[src/rtl/nrisc_pkg.sv]
// Shared definitions for the NRISC datapath: ALU opcodes, flag bit positions
// and the default datapath width.
package nrisc_pkg;

    localparam int TAM_DEF = 16;

    localparam logic [3:0] OP_ADD = 4'd0;
    localparam logic [3:0] OP_SUB = 4'd1;
    localparam logic [3:0] OP_AND = 4'd2;
    localparam logic [3:0] OP_OR  = 4'd3;
    localparam logic [3:0] OP_XOR = 4'd4;
    localparam logic [3:0] OP_SHR = 4'd5;
    localparam logic [3:0] OP_SHL = 4'd6;
    localparam logic [3:0] OP_NOT = 4'd7;
    localparam logic [3:0] OP_RTR = 4'd13;
    localparam logic [3:0] OP_RTL = 4'd14;

    localparam int FLAG_N = 2;
    localparam int FLAG_Z = 1;
    localparam int FLAG_C = 0;

endpackage

[src/rtl/nrisc_ula_shift.sv]
// Combinational single-bit shift/rotate unit for the NRISC ALU; returns the
// shifted value and the bit that fell off the end.
module nrisc_ula_shift
    import nrisc_pkg::*;
#(
    parameter int W = TAM_DEF
) (
    input  logic [W-1:0] a,
    input  logic [3:0]   op,
    output logic [W-1:0] res,
    output logic         shout
);

    always_comb begin
        res   = a;
        shout = 1'b0;
        case (op)
            OP_SHR: begin
                res   = {a[W-1], a[W-1:1]};
                shout = a[0];
            end
            OP_SHL: begin
                res   = {a[W-2:0], 1'b0};
                shout = a[W-1];
            end
            OP_RTR: begin
                res   = {a[0], a[W-1:1]};
                shout = a[0];
            end
            OP_RTL: begin
                res   = {a[W-2:0], a[W-1]};
                shout = a[W-1];
            end
            default: begin
                res   = a;
                shout = 1'b0;
            end
        endcase
    end

endmodule

[src/rtl/nrisc_ula.sv]
// NRISC ALU: ten operations on two operands, registered result and {N,Z,C}
// flags with one cycle of latency.
module nrisc_ula
    import nrisc_pkg::*;
#(
    parameter int TAM = TAM_DEF
) (
    input  logic           clk,
    input  logic           rst,
    input  logic [TAM-1:0] ULA_A,
    input  logic [TAM-1:0] ULA_B,
    input  logic           incdec,
    input  logic           cmp2,
    input  logic [3:0]     ULA_ctrl,
    output logic [TAM-1:0] ULA_OUT,
    output logic [2:0]     ULA_flags
);

    logic [TAM-1:0] out_d, out_q;
    logic [2:0]     flags_d, flags_q;
    logic [TAM-1:0] b_eff;
    logic [TAM:0]   sum_full, diff_full;
    logic [TAM-1:0] shift_res;
    logic           shift_out;
    logic [TAM-1:0] res;
    logic           n_flag, c_flag;

    nrisc_ula_shift #(.W(TAM)) u_shift (
        .a     (ULA_A),
        .op    (ULA_ctrl),
        .res   (shift_res),
        .shout (shift_out)
    );

    // The 17-bit difference's top bit is exactly the unsigned borrow.
    always_comb begin
        b_eff     = incdec ? {{(TAM-1){1'b0}}, 1'b1} : ULA_B;
        sum_full  = {1'b0, ULA_A} + {1'b0, b_eff};
        diff_full = {1'b0, ULA_A} - {1'b0, b_eff};
    end

    always_comb begin
        res    = ULA_A;
        n_flag = 1'b0;
        c_flag = 1'b0;
        case (ULA_ctrl)
            OP_ADD: begin
                res    = sum_full[TAM-1:0];
                c_flag = sum_full[TAM];
                n_flag = sum_full[TAM-1];
            end
            OP_SUB: begin
                res    = diff_full[TAM-1:0];
                c_flag = diff_full[TAM];
                n_flag = diff_full[TAM-1];
            end
            OP_AND: res = ULA_A & ULA_B;
            OP_OR:  res = ULA_A | ULA_B;
            OP_XOR: res = ULA_A ^ ULA_B;
            OP_NOT: res = ~ULA_A;
            OP_SHR: begin
                res    = shift_res;
                c_flag = shift_out;
                n_flag = shift_res[TAM-1];
            end
            OP_SHL: begin
                res    = shift_res;
                c_flag = shift_out;
            end
            OP_RTR, OP_RTL: res = shift_res;
            default: res = ULA_A;
        endcase

        flags_d         = 3'b000;
        flags_d[FLAG_N] = n_flag;
        flags_d[FLAG_Z] = (res == '0);
        flags_d[FLAG_C] = c_flag;

        // A compare updates only the flags; the visible result holds.
        out_d = (ULA_ctrl == OP_SUB && cmp2) ? out_q : res;
    end

    always_ff @(posedge clk or negedge rst) begin
        if (!rst) begin
            out_q   <= '0;
            flags_q <= 3'b000;
        end else begin
            out_q   <= out_d;
            flags_q <= flags_d;
        end
    end

    assign ULA_OUT   = out_q;
    assign ULA_flags = flags_q;

endmodule

[config.mk]
export PLATFORM = ihp-sg13g2
export DESIGN_NAME = nrisc_ula
export DESIGN_NICKNAME = d
export VERILOG_FILES = /design/src/rtl/nrisc_pkg.sv /design/src/rtl/nrisc_ula_shift.sv /design/src/rtl/nrisc_ula.sv
export SDC_FILE = /design/constraint.sdc
export NUM_CORES = 1
export LEC_CHECK = 0
export BUFFER_PORTS_ARGS = -buffer_cell sg13g2_buf_2
export CORE_MARGIN = 20
export CORE_UTILIZATION = 35
export DETAILED_ROUTE_END_ITERATION = 10
export GPL_TIMING_DRIVEN = 0
export MAX_ROUTING_LAYER = Metal4
export PLACE_DENSITY_LB_ADDON = 0.05
export SYNTH_ARGS = -nofsm -noshare
export SYNTH_HDL_FRONTEND = slang
export SYNTH_SLANG_ARGS = --single-unit
[constraint.sdc]
create_clock -name clk -period 2.7 [get_ports clk]
set_input_delay 0.405 -clock clk [delete_from_list [all_inputs] [get_ports clk]]
set_output_delay 0.405 -clock clk [all_outputs]
set_load 0.01 [all_outputs]
* After elaboration in Yosys (flattened, before gate mapping)
Index checks and enable logic that the tools add are counted.
** Word-level totals
- Register bits :: 19
- Input bits :: 40
- Output and inout bits :: 19
- Word-level logic and storage cells :: 30
** Cells by class
- Add/subtract/negate cells :: 2
- Eq/ne operators :: 9
- Multiplexer cells :: 6
- Bitwise operators :: 4
- Reductions and logical operators :: 7
** Operator list (count)
- 16-bit one-hot mux with 7 select lines :: 1
- 16-bit one-hot mux with 4 select lines :: 1
- 16-bit by 16-bit adder with 17-bit output :: 1
- 16-bit by 16-bit subtractor with 17-bit output :: 1
- 16-bit bitwise AND :: 1
- 4-bit by 3-bit equality test with 1-bit output (second input constant) :: 4
- 16-bit zero test :: 1
- 16-bit two-way mux :: 1
- 16-bit inverter :: 1
- 16-bit bitwise OR :: 1
- 16-bit bitwise XOR :: 1
- 4-bit by 2-bit equality test with 1-bit output (second input constant) :: 2
- 4-bit equality test (second input constant) :: 2
- 1-bit one-hot mux with 3 select lines :: 2
- 2-bit OR reduction :: 3
- 4-bit by 1-bit equality test with 1-bit output (second input constant) :: 1
- 4-bit zero test :: 1
- 4-bit OR reduction :: 1
- 1-bit one-hot mux with 2 select lines :: 1
- 1-bit logical AND :: 1

* Logic depth before layout (Yosys ltp)
Gate-level depths: netlist of run 1.
- Word-level depth :: 4
- Mapped depth :: 16
- Depth with buffers taken out :: 11

* By module
A second synthesis of run 1 with hierarchy kept.
** Unflattened totals
- Cell total of the unflattened synthesis :: 817
- Area, all modules :: 8763.9 µm²
** Modules (own cells, without submodules)
- nrisc_ula :: times used 1, cells each 753, area an instance 8142.2 µm²
- nrisc_ula_shift :: times used 1, cells each 64, area an instance 621.7 µm²

* Least setup slack after synthesis of run 1
Ideal clock, no wire load.
- Kind :: input-to-reg
- Start point :: input port ULA_A[7]
- End point :: register flags_q[1], in the netlist ULA_flags[1]
- Library setup time :: 0.135 ns
- Arrival time :: 2.105 ns
- Required time :: 2.565 ns
- Setup slack :: 0.460 ns
- Stages :: 15
- Path buffers :: 4
- Cells stage by stage :: buf_1 -> or2_1 -> a221oi_1 -> buf_8 -> nand2b_1 -> a21o_1 -> a221oi_1 -> buf_4 -> inv_1 -> a21o_1 -> buf_1 -> xor2_1 -> a221oi_1 -> nand3b_1 -> nor4_2
** On the way
- Cells in the longest elaborated chain, start to end :: 3
- Elaborated cells between the ends (all ways) :: 9
** Ends and longest elaborated chain
- start: declaration :: line nrisc_ula.sv:10 : input logic [TAM-1:0] ULA_A,
- 16-bit by 16-bit adder with 17-bit output, or another cell as far along :: line nrisc_ula.sv:38 : sum_full = {1'b0, ULA_A} + {1'b0, b_eff};
- 16-bit one-hot mux with 7 select lines * :: line nrisc_ula.sv:46 : case (ULA_ctrl)
- 16-bit zero test * :: line nrisc_ula.sv:76 : flags_d[FLAG_Z] = (res == '0);
- named net flags_d[1] :: line nrisc_ula.sv:20 : logic [2:0] flags_d, flags_q;
- end signal: assignment :: line nrisc_ula.sv:89 : flags_q <= flags_d;
- end: declaration :: line nrisc_ula.sv:20
The timed path passes the listed nets; every way through them passes the cells marked *.
A chain may end at the register's enable or synchronous reset.

* Final worst setup path of run 1
- Start point :: input port incdec
- End point :: register flags_q[1], in the netlist ULA_flags[1]
** On the way
- Cells in the longest elaborated chain, start to end :: 4
- Elaborated cells between the ends (all ways) :: 5
** Ends and longest elaborated chain
- start: declaration :: line nrisc_ula.sv:12 : input logic incdec,
- 16-bit two-way mux * :: line nrisc_ula.sv:37 : b_eff = incdec ? {{(TAM-1){1'b0}}, 1'b1} : ULA_B;
- 16-bit by 16-bit adder with 17-bit output / 16-bit by 16-bit subtractor with 17-bit output (equally long branches) :: line nrisc_ula.sv:38, nrisc_ula.sv:39
- 16-bit one-hot mux with 7 select lines * :: line nrisc_ula.sv:46
- 16-bit zero test * :: line nrisc_ula.sv:76
- named net flags_d[1] :: line nrisc_ula.sv:20
Marks and branches as above.

==> metrics.yaml, run 1 <==
critical_path:
  reg2reg_depth: 2
  path_cells: "buf_8 > buf_8 > buf_16 > buf_8 > buf_8 > nand2b_1 > buf_8 > nand2_2 > a221oi_1 > nor3_2 > buf_8 > a221oi_1 > mux2_1 > nor4_2 > o21ai_1 > or3_2 > nor4_2"
  reg2reg_to: "ULA_OUT[12]"
  critPathBufInv: 7
  path_class: "in -> reg"
  cpMaxStageDelayCell: "a221oi_1"
  required_ns: 2.70
  cp_max_fo: 8
  cp-end-kind: "flip-flop"
  timing.reg2reg.setup_slack_ns: 2.28
  crit_path_start_kind: "input pin"
  cp_top_family: "simple AND/OR/NAND/NOR gates"
  cp_data_arrival_time_ns: 2.59
  slowest_delay_ns: 0.29
  cp_common_cell: "buf_8"
  reg2reg_from: "ULA_OUT[12]"
timing:
  maxSlewViolCount: 0
  max-slew-margin-rel_pct: 82.86
  worst_pin_slew_ns: 0.4297
  setup_viol: 0
  fmax_ghz: 0.3855
  fin_ws_ns: 0.1062
  totalNegativeSetupSlack_ns: 0
  drv_fanout: 0
  min_period_ns: 2.594
  period_share_pct: 96.07
  hold_violations: 0
  skew_ns: 0
global_routing:
  grt_pass1_vias: 6188
  antenna_found_initial: 0
  grt_first_pass_wirelength_um: 45000
  overflow: 0
  grt_max_degree: 9
  use_metal4_pct: 0.5756
  top_usage_layer: "Metal2"
  metal3_usage_pct: 16.95
  grtUsageTotal_pct: 13.94
  use_metal2_pct: 23.41
final_layout:
  area_delta_synth_final_pct: 16.96
  regArea_sq_um: 930.8
  fin_nets: 989
  nFillCells: 1656
  layout_commonest_cell: "buf_1"
  final_util_pct: 42.08
  drive_above_1_share_pct: 15.61
  diodes: 0
  multi_input_area_sq_um: 6868
  final_cell_mix: "118 x buf_1, 103 x o21ai_1, 71 x nor2_1"
worst_hold_path:
  holdPathEnd: "ULA_OUT[0]"
  min_path_cells: 2
  holdCritPathClass: "reg -> reg"
  hold_path.startpoint: "ULA_OUT[0]"
synth:
  synth.avg_cell_area_sq_um: 10.94
  seq_area_frac_synth_pct: 10.51
  ys_types: 42
  ys_ff_latch: 19
  synth_top_area_share_pct: 10.55
  ys.flop_type: "dfrbpq_1"
  synth_area_leader_cell: "o21ai_1"
  synth.cell_area_sq_um: 8860
  synth_cells: 810
  synthTopCellsByArea: "o21ai_1 11%, dfrbpq_1 11%, a21oi_1 6.9%"
  syn-num-nets: 850
  ys_warn_count: 1
cts:
  clock_sinks: 19
  cts-root-buf: "buf_8"
  cts_buffers: 5
  clk_latency_ns: 0.14
  cts.reportedPaths.clkPinSlew_ns: 0.03
  cts-hold-fix-buffers: 0
  cts_buffer_depth: 2
  cts_htree_levels: 2
  cts_tree: "done"
detailed_routing:
  drc: 0
  dr.pass1.iters: 5
  drtIter0Drc: 565
  wl_per_cell_um: 32.68
  viasPerCell: 6.980
  detail-route-antenna-nets: 0
  vias: 6617
  routed_wirelength_um: 30980
floorplanning:
  fp.coreArea_sq_um: 24620
  rows: 41
  start_util_pct: 35.98
  tapCellCount: 0
  die_w_um: 199.1
  floorplan.die_area_sq_um: 39640
  die_height_um: 199.1
  ios: 59
run:
  maxCapViolations: 0
status:
  outcome: "completed"
power_and_ir_drop:
  ir_worst_vdd_mv: 1.370
  power_mw: 1.329
  power_density_nw_per_um2: 128.2
  leakage_nw: 935.1
placement:
  pre_cts_ws_ns: -1.232
  dp.final_hpwl_um: 25450
  portBuffers: 30
  gp_congestion: 0.6466
what timing repair did:
action	CTS	global route
setup buffers	15	27
endpoints found under the setup margin	12	4
gates resized for setup	22	37
gates cloned	0	0
pin swaps	8	29
kinds of logic (layout without fill, tap and decap cells):
logic type      after synthesis  after routing  synth area share (%)
flops                        19             19                 10.51
mux                          14             14                 3.113
simple gates                364            364                 37.40
xor+xnor                     36             36                 5.899
compound gates              259            259                 30.03
buf+inv                     118            256                 13.05
worst max path at each step:
| stage | startpoint | endpoint | depth (start not counted) |
|---|---|---|---|
| floorplan | ULA_A[7] | ULA_flags[1] | 15 |
| global placement | incdec | ULA_flags[1] | 14 |
| detailed placement | incdec | ULA_flags[1] | 19 |
| CTS | incdec | ULA_flags[1] | 20 |
| global route | incdec | ULA_flags[1] | 18 |
| finish | incdec | ULA_flags[1] | 17 |
registers in the layout, indices dropped and copies added, names as in the netlist:
| signal | flops |
|---|---|
| ULA_flags | 3 |
| ULA_OUT | 16 |
metrics by stage:
| step | std cells | hold slack (ns) | instance area [sq um] |
|---|---|---|---|
| 4_1_cts | 921 | 0.3036 | 9914 |
| 5_1_grt | 948 | 0.3165 | 10360 |
| 3_3_place_gp | 840 | 0.2945 | 9132 |
| 2_1_floorplan | 810 | 0.3061 | 8860 |
| 3_5_place_dp | 901 | 0.2927 | 9575 |
| 6_report | 948 | 0.3004 | 10360 |
cell type report:
cell class,count,share of cell area (%)
Sequential cell,19,8.983
Buffer,90,10.02
Multi-Input combinational cell,673,66.28
Inverter,27,1.453
Clock buffer,5,1.138
Timing Repair Buffer,133,12.08
Clock inverter,1,0.05253
per-layer routing:
| layer | wire [um] | part of all wire, % |
|---|---|---|
| Metal2 | 14010 | 45 |
| Metal3 | 14830 | 48 |
| Metal4 | 2138 | 6.9 |
| Metal5 | 0 | 0 |
cell usage after synthesis (7+ instances only):
cell      count
xnor2_1      21
and2_1       15
nor4_1       12
buf_1        46
nand2_1      69
a21oi_1      67
buf_8        14
buf_4        11
nor2_1       71
a221oi_1     30
xor2_1       15
nand2b_1     39
buf_2        20
a22oi_1      37
o21ai_1     103
nor3_1       22
a21o_1       21
nor2b_1      42
nand3_1      26
mux2_1       12
dfrbpq_1     19
nand4_1      10
nand3b_1      7
or2_1        13
inv_1        25
worst reg2reg max path, stage by stage (launching register included):
cell and delay (ns):
dfrbpq_1 0.18, nor2_1 0.04, a21oi_1 0.07
where the power goes:
| group | internal (mW) | switching (mW) |
|---|---|---|
| clock | 0.137 | 0.0702 |
| sequential | 0.423 | 0.0109 |
| combinational | 0.290 | 0.397 |
Note: power is estimated with default switching activity, not from simulation.
==> run 2: changes to the inputs <==
CORE_UTILIZATION = 50   (was 35)
==> run 2 against run 1 <==
Against the previous run: combinational power fell by 3.3%; clock power is 40% lower; largest cell class unchanged; non-clock buffer count down 9.
==> metrics.yaml, run 2 (same netlist as run 1, synthesis figures left out) <==
status:
  outcome: "completed"
final_layout:
  drive_above_1_share_pct: 12.89
  stdcell_count: 939
  design_area_sq_um: 10030
  area_delta_synth_final_pct: 13.23
  fin_nets: 980
  nFillCells: 1036
  final_cell_mix: "123 x buf_1, 103 x o21ai_1, 71 x nor2_1"
  multi_input_area_sq_um: 6789
  largest_register_ffs: 16
  layout_commonest_cell: "buf_1"
  regArea_sq_um: 930.8
  diodes: 0
critical_path:
  required_ns: 2.75
  crit_path_start_kind: "input pin"
  path_class: "in -> reg"
  slowest_delay_ns: 0.25
  cpMaxStageDelayCell: "mux4_1"
  cp-end-kind: "flip-flop"
  crit_start: "ULA_ctrl[1]"
  cp_data_arrival_time_ns: 2.66
  reg2reg_from: "ULA_OUT[3]"
  cp_max_fo: 8
  cp_common_cell: "buf_2"
  path_cells: "buf_2 > buf_2 > buf_1 > buf_2 > buf_1 > buf_1 > buf_2 > mux4_1 > nand2_1 > nand4_1 > a221oi_1 > buf_2 > nand4_1 > nor4_2 > nand3b_1 > nor4_2"
global_routing:
  antenna_found_initial: 0
  grtUsageTotal_pct: 17.20
  grt_pass1_vias: 6297
  overflow: 0
  grt_first_pass_wirelength_um: 43140
  grt_max_degree: 9
timing:
  max-slew-margin-rel_pct: 83.79
  maxSlewViolCount: 0
  hold_violations: 0
  fmax_ghz: 0.3828
  min_period_ns: 2.612
  fin_ws_ns: 0.08769
  setup_viol: 0
  skew_ns: 0
  drv_fanout: 0
  worst_pin_slew_ns: 0.4064
  totalNegativeSetupSlack_ns: 0
  period_share_pct: 96.75
worst_hold_path:
  hold_path.startpoint: "ULA_OUT[0]"
  holdCritPathClass: "reg -> reg"
cts:
  cts_buffer_depth: 2
  cts_buffers: 5
  cts_tree: "done"
  cts_htree_levels: 2
  cts-root-buf: "buf_4"
  clk_latency_ns: 0.18
  cts.reportedPaths.clkPinSlew_ns: 0.04
  clock_sinks: 19
placement:
  dp.final_hpwl_um: 23180
  dp_cells: 901
  dpl_cell_area_sq_um: 9575
  portBuffers: 30
  pre_cts_ws_ns: -1.064
  gp_congestion: 0.6719
floorplanning:
  die_height_um: 173.1
  tapCellCount: 0
  fp.coreArea_sq_um: 17030
  rows: 34
  start_util_pct: 52.04
  floorplan.die_area_sq_um: 29970
  ios: 59
  die_w_um: 173.1
detailed_routing:
  vias: 6743
  drtIter0Drc: 569
  wl_metal2_um: 12330
  viasPerCell: 7.181
  wl_per_cell_um: 30.27
  drc: 0
  wl_metal4_um: 2729
  dr.pass1.iters: 4
  wl_metal3_um: 13370
  detail-route-antenna-nets: 0
  routed_wirelength_um: 28430
power_and_ir_drop:
  power_mw: 1.221
  power_density_nw_per_um2: 121.7
  leakage_nw: 481.3
  ir_worst_vdd_mv: 1.719
run:
  maxCapViolations: 0
## run 2: cell count changes in the layout (fill, tap and decap cells not counted), moves of 2 or more
| cell | before | now |
|---|---|---|
| nor4_1 | 8 | 11 |
| nand2b_2 | 4 | 2 |
| a21oi_2 | 3 | 1 |
| nand2b_1 | 37 | 39 |
| a21oi_1 | 65 | 67 |
| buf_16 | 3 | 0 |
| buf_1 | 118 | 123 |
| nor4_2 | 8 | 5 |
| buf_8 | 25 | 21 |
| nand2_2 | 5 | 1 |
| nand2_1 | 65 | 69 |
| buf_2 | 67 | 59 |
## run 2: metal layers
layer	global-route usage (%)	part of all wire, %
Metal2	29.74	43
Metal3	20.19	47
Metal4	0.7338	9.6
Metal5	-	0
## run 2: through the flow
stage,hold WS [ns],utilization (%)
CTS,0.3052,58.24
detailed placement,0.2921,56.23
global placement,0.2922,53.63
floorplan,0.3061,-
global route,0.3162,58.92
finish,0.3046,58.92
## run 2: final cells by class
class                           instances  share of cell area, %
Buffer                                 90                  10.20
Clock inverter                          1                0.05426
Multi-Input combinational cell        673                  67.68
Timing Repair Buffer                  124                  10.56
Clock buffer                            5                 0.7235
Sequential cell                        19                  9.278
Inverter                               27                  1.501
## run 2: worst max-delay path: cells and delay by family
kind / cells / cell delay (ns)
muxes: 1 / 0.25
and+or+nand+nor: 6 / 0.78
AOI/OAI and AO/OA: 1 / 0.11
buffers and inverters: 8 / 1.10
## run 2: power by group
part           total, mW  switching (mW)  internal, mW
registers          0.432          0.0109         0.422
clock network      0.125          0.0560        0.0689
logic              0.664           0.387         0.276
## run 2: repair_timing
| item | in CTS | in global routing |
|---|---|---|
| pin swaps | 8 | 7 |
| endpoints found under the setup margin | 12 | 4 |
| cloned | 0 | 0 |
| gates resized for setup | 15 | 9 |
| setup buffers | 24 | 10 |
| hold buffers | 0 | 0 |
## run 2: final timing paths
kind	endpoint	cells past startpoint	slack, ns
min in group asynchronous	ULA_flags[2]	2	0.55
max reg2reg	ULA_OUT[3]	2	2.27
min reg2reg	ULA_OUT[0]	2	0.30
max	ULA_flags[1]	16	0.09
min	ULA_OUT[0]	2	0.30
max in group asynchronous	ULA_OUT[15]	3	1.88
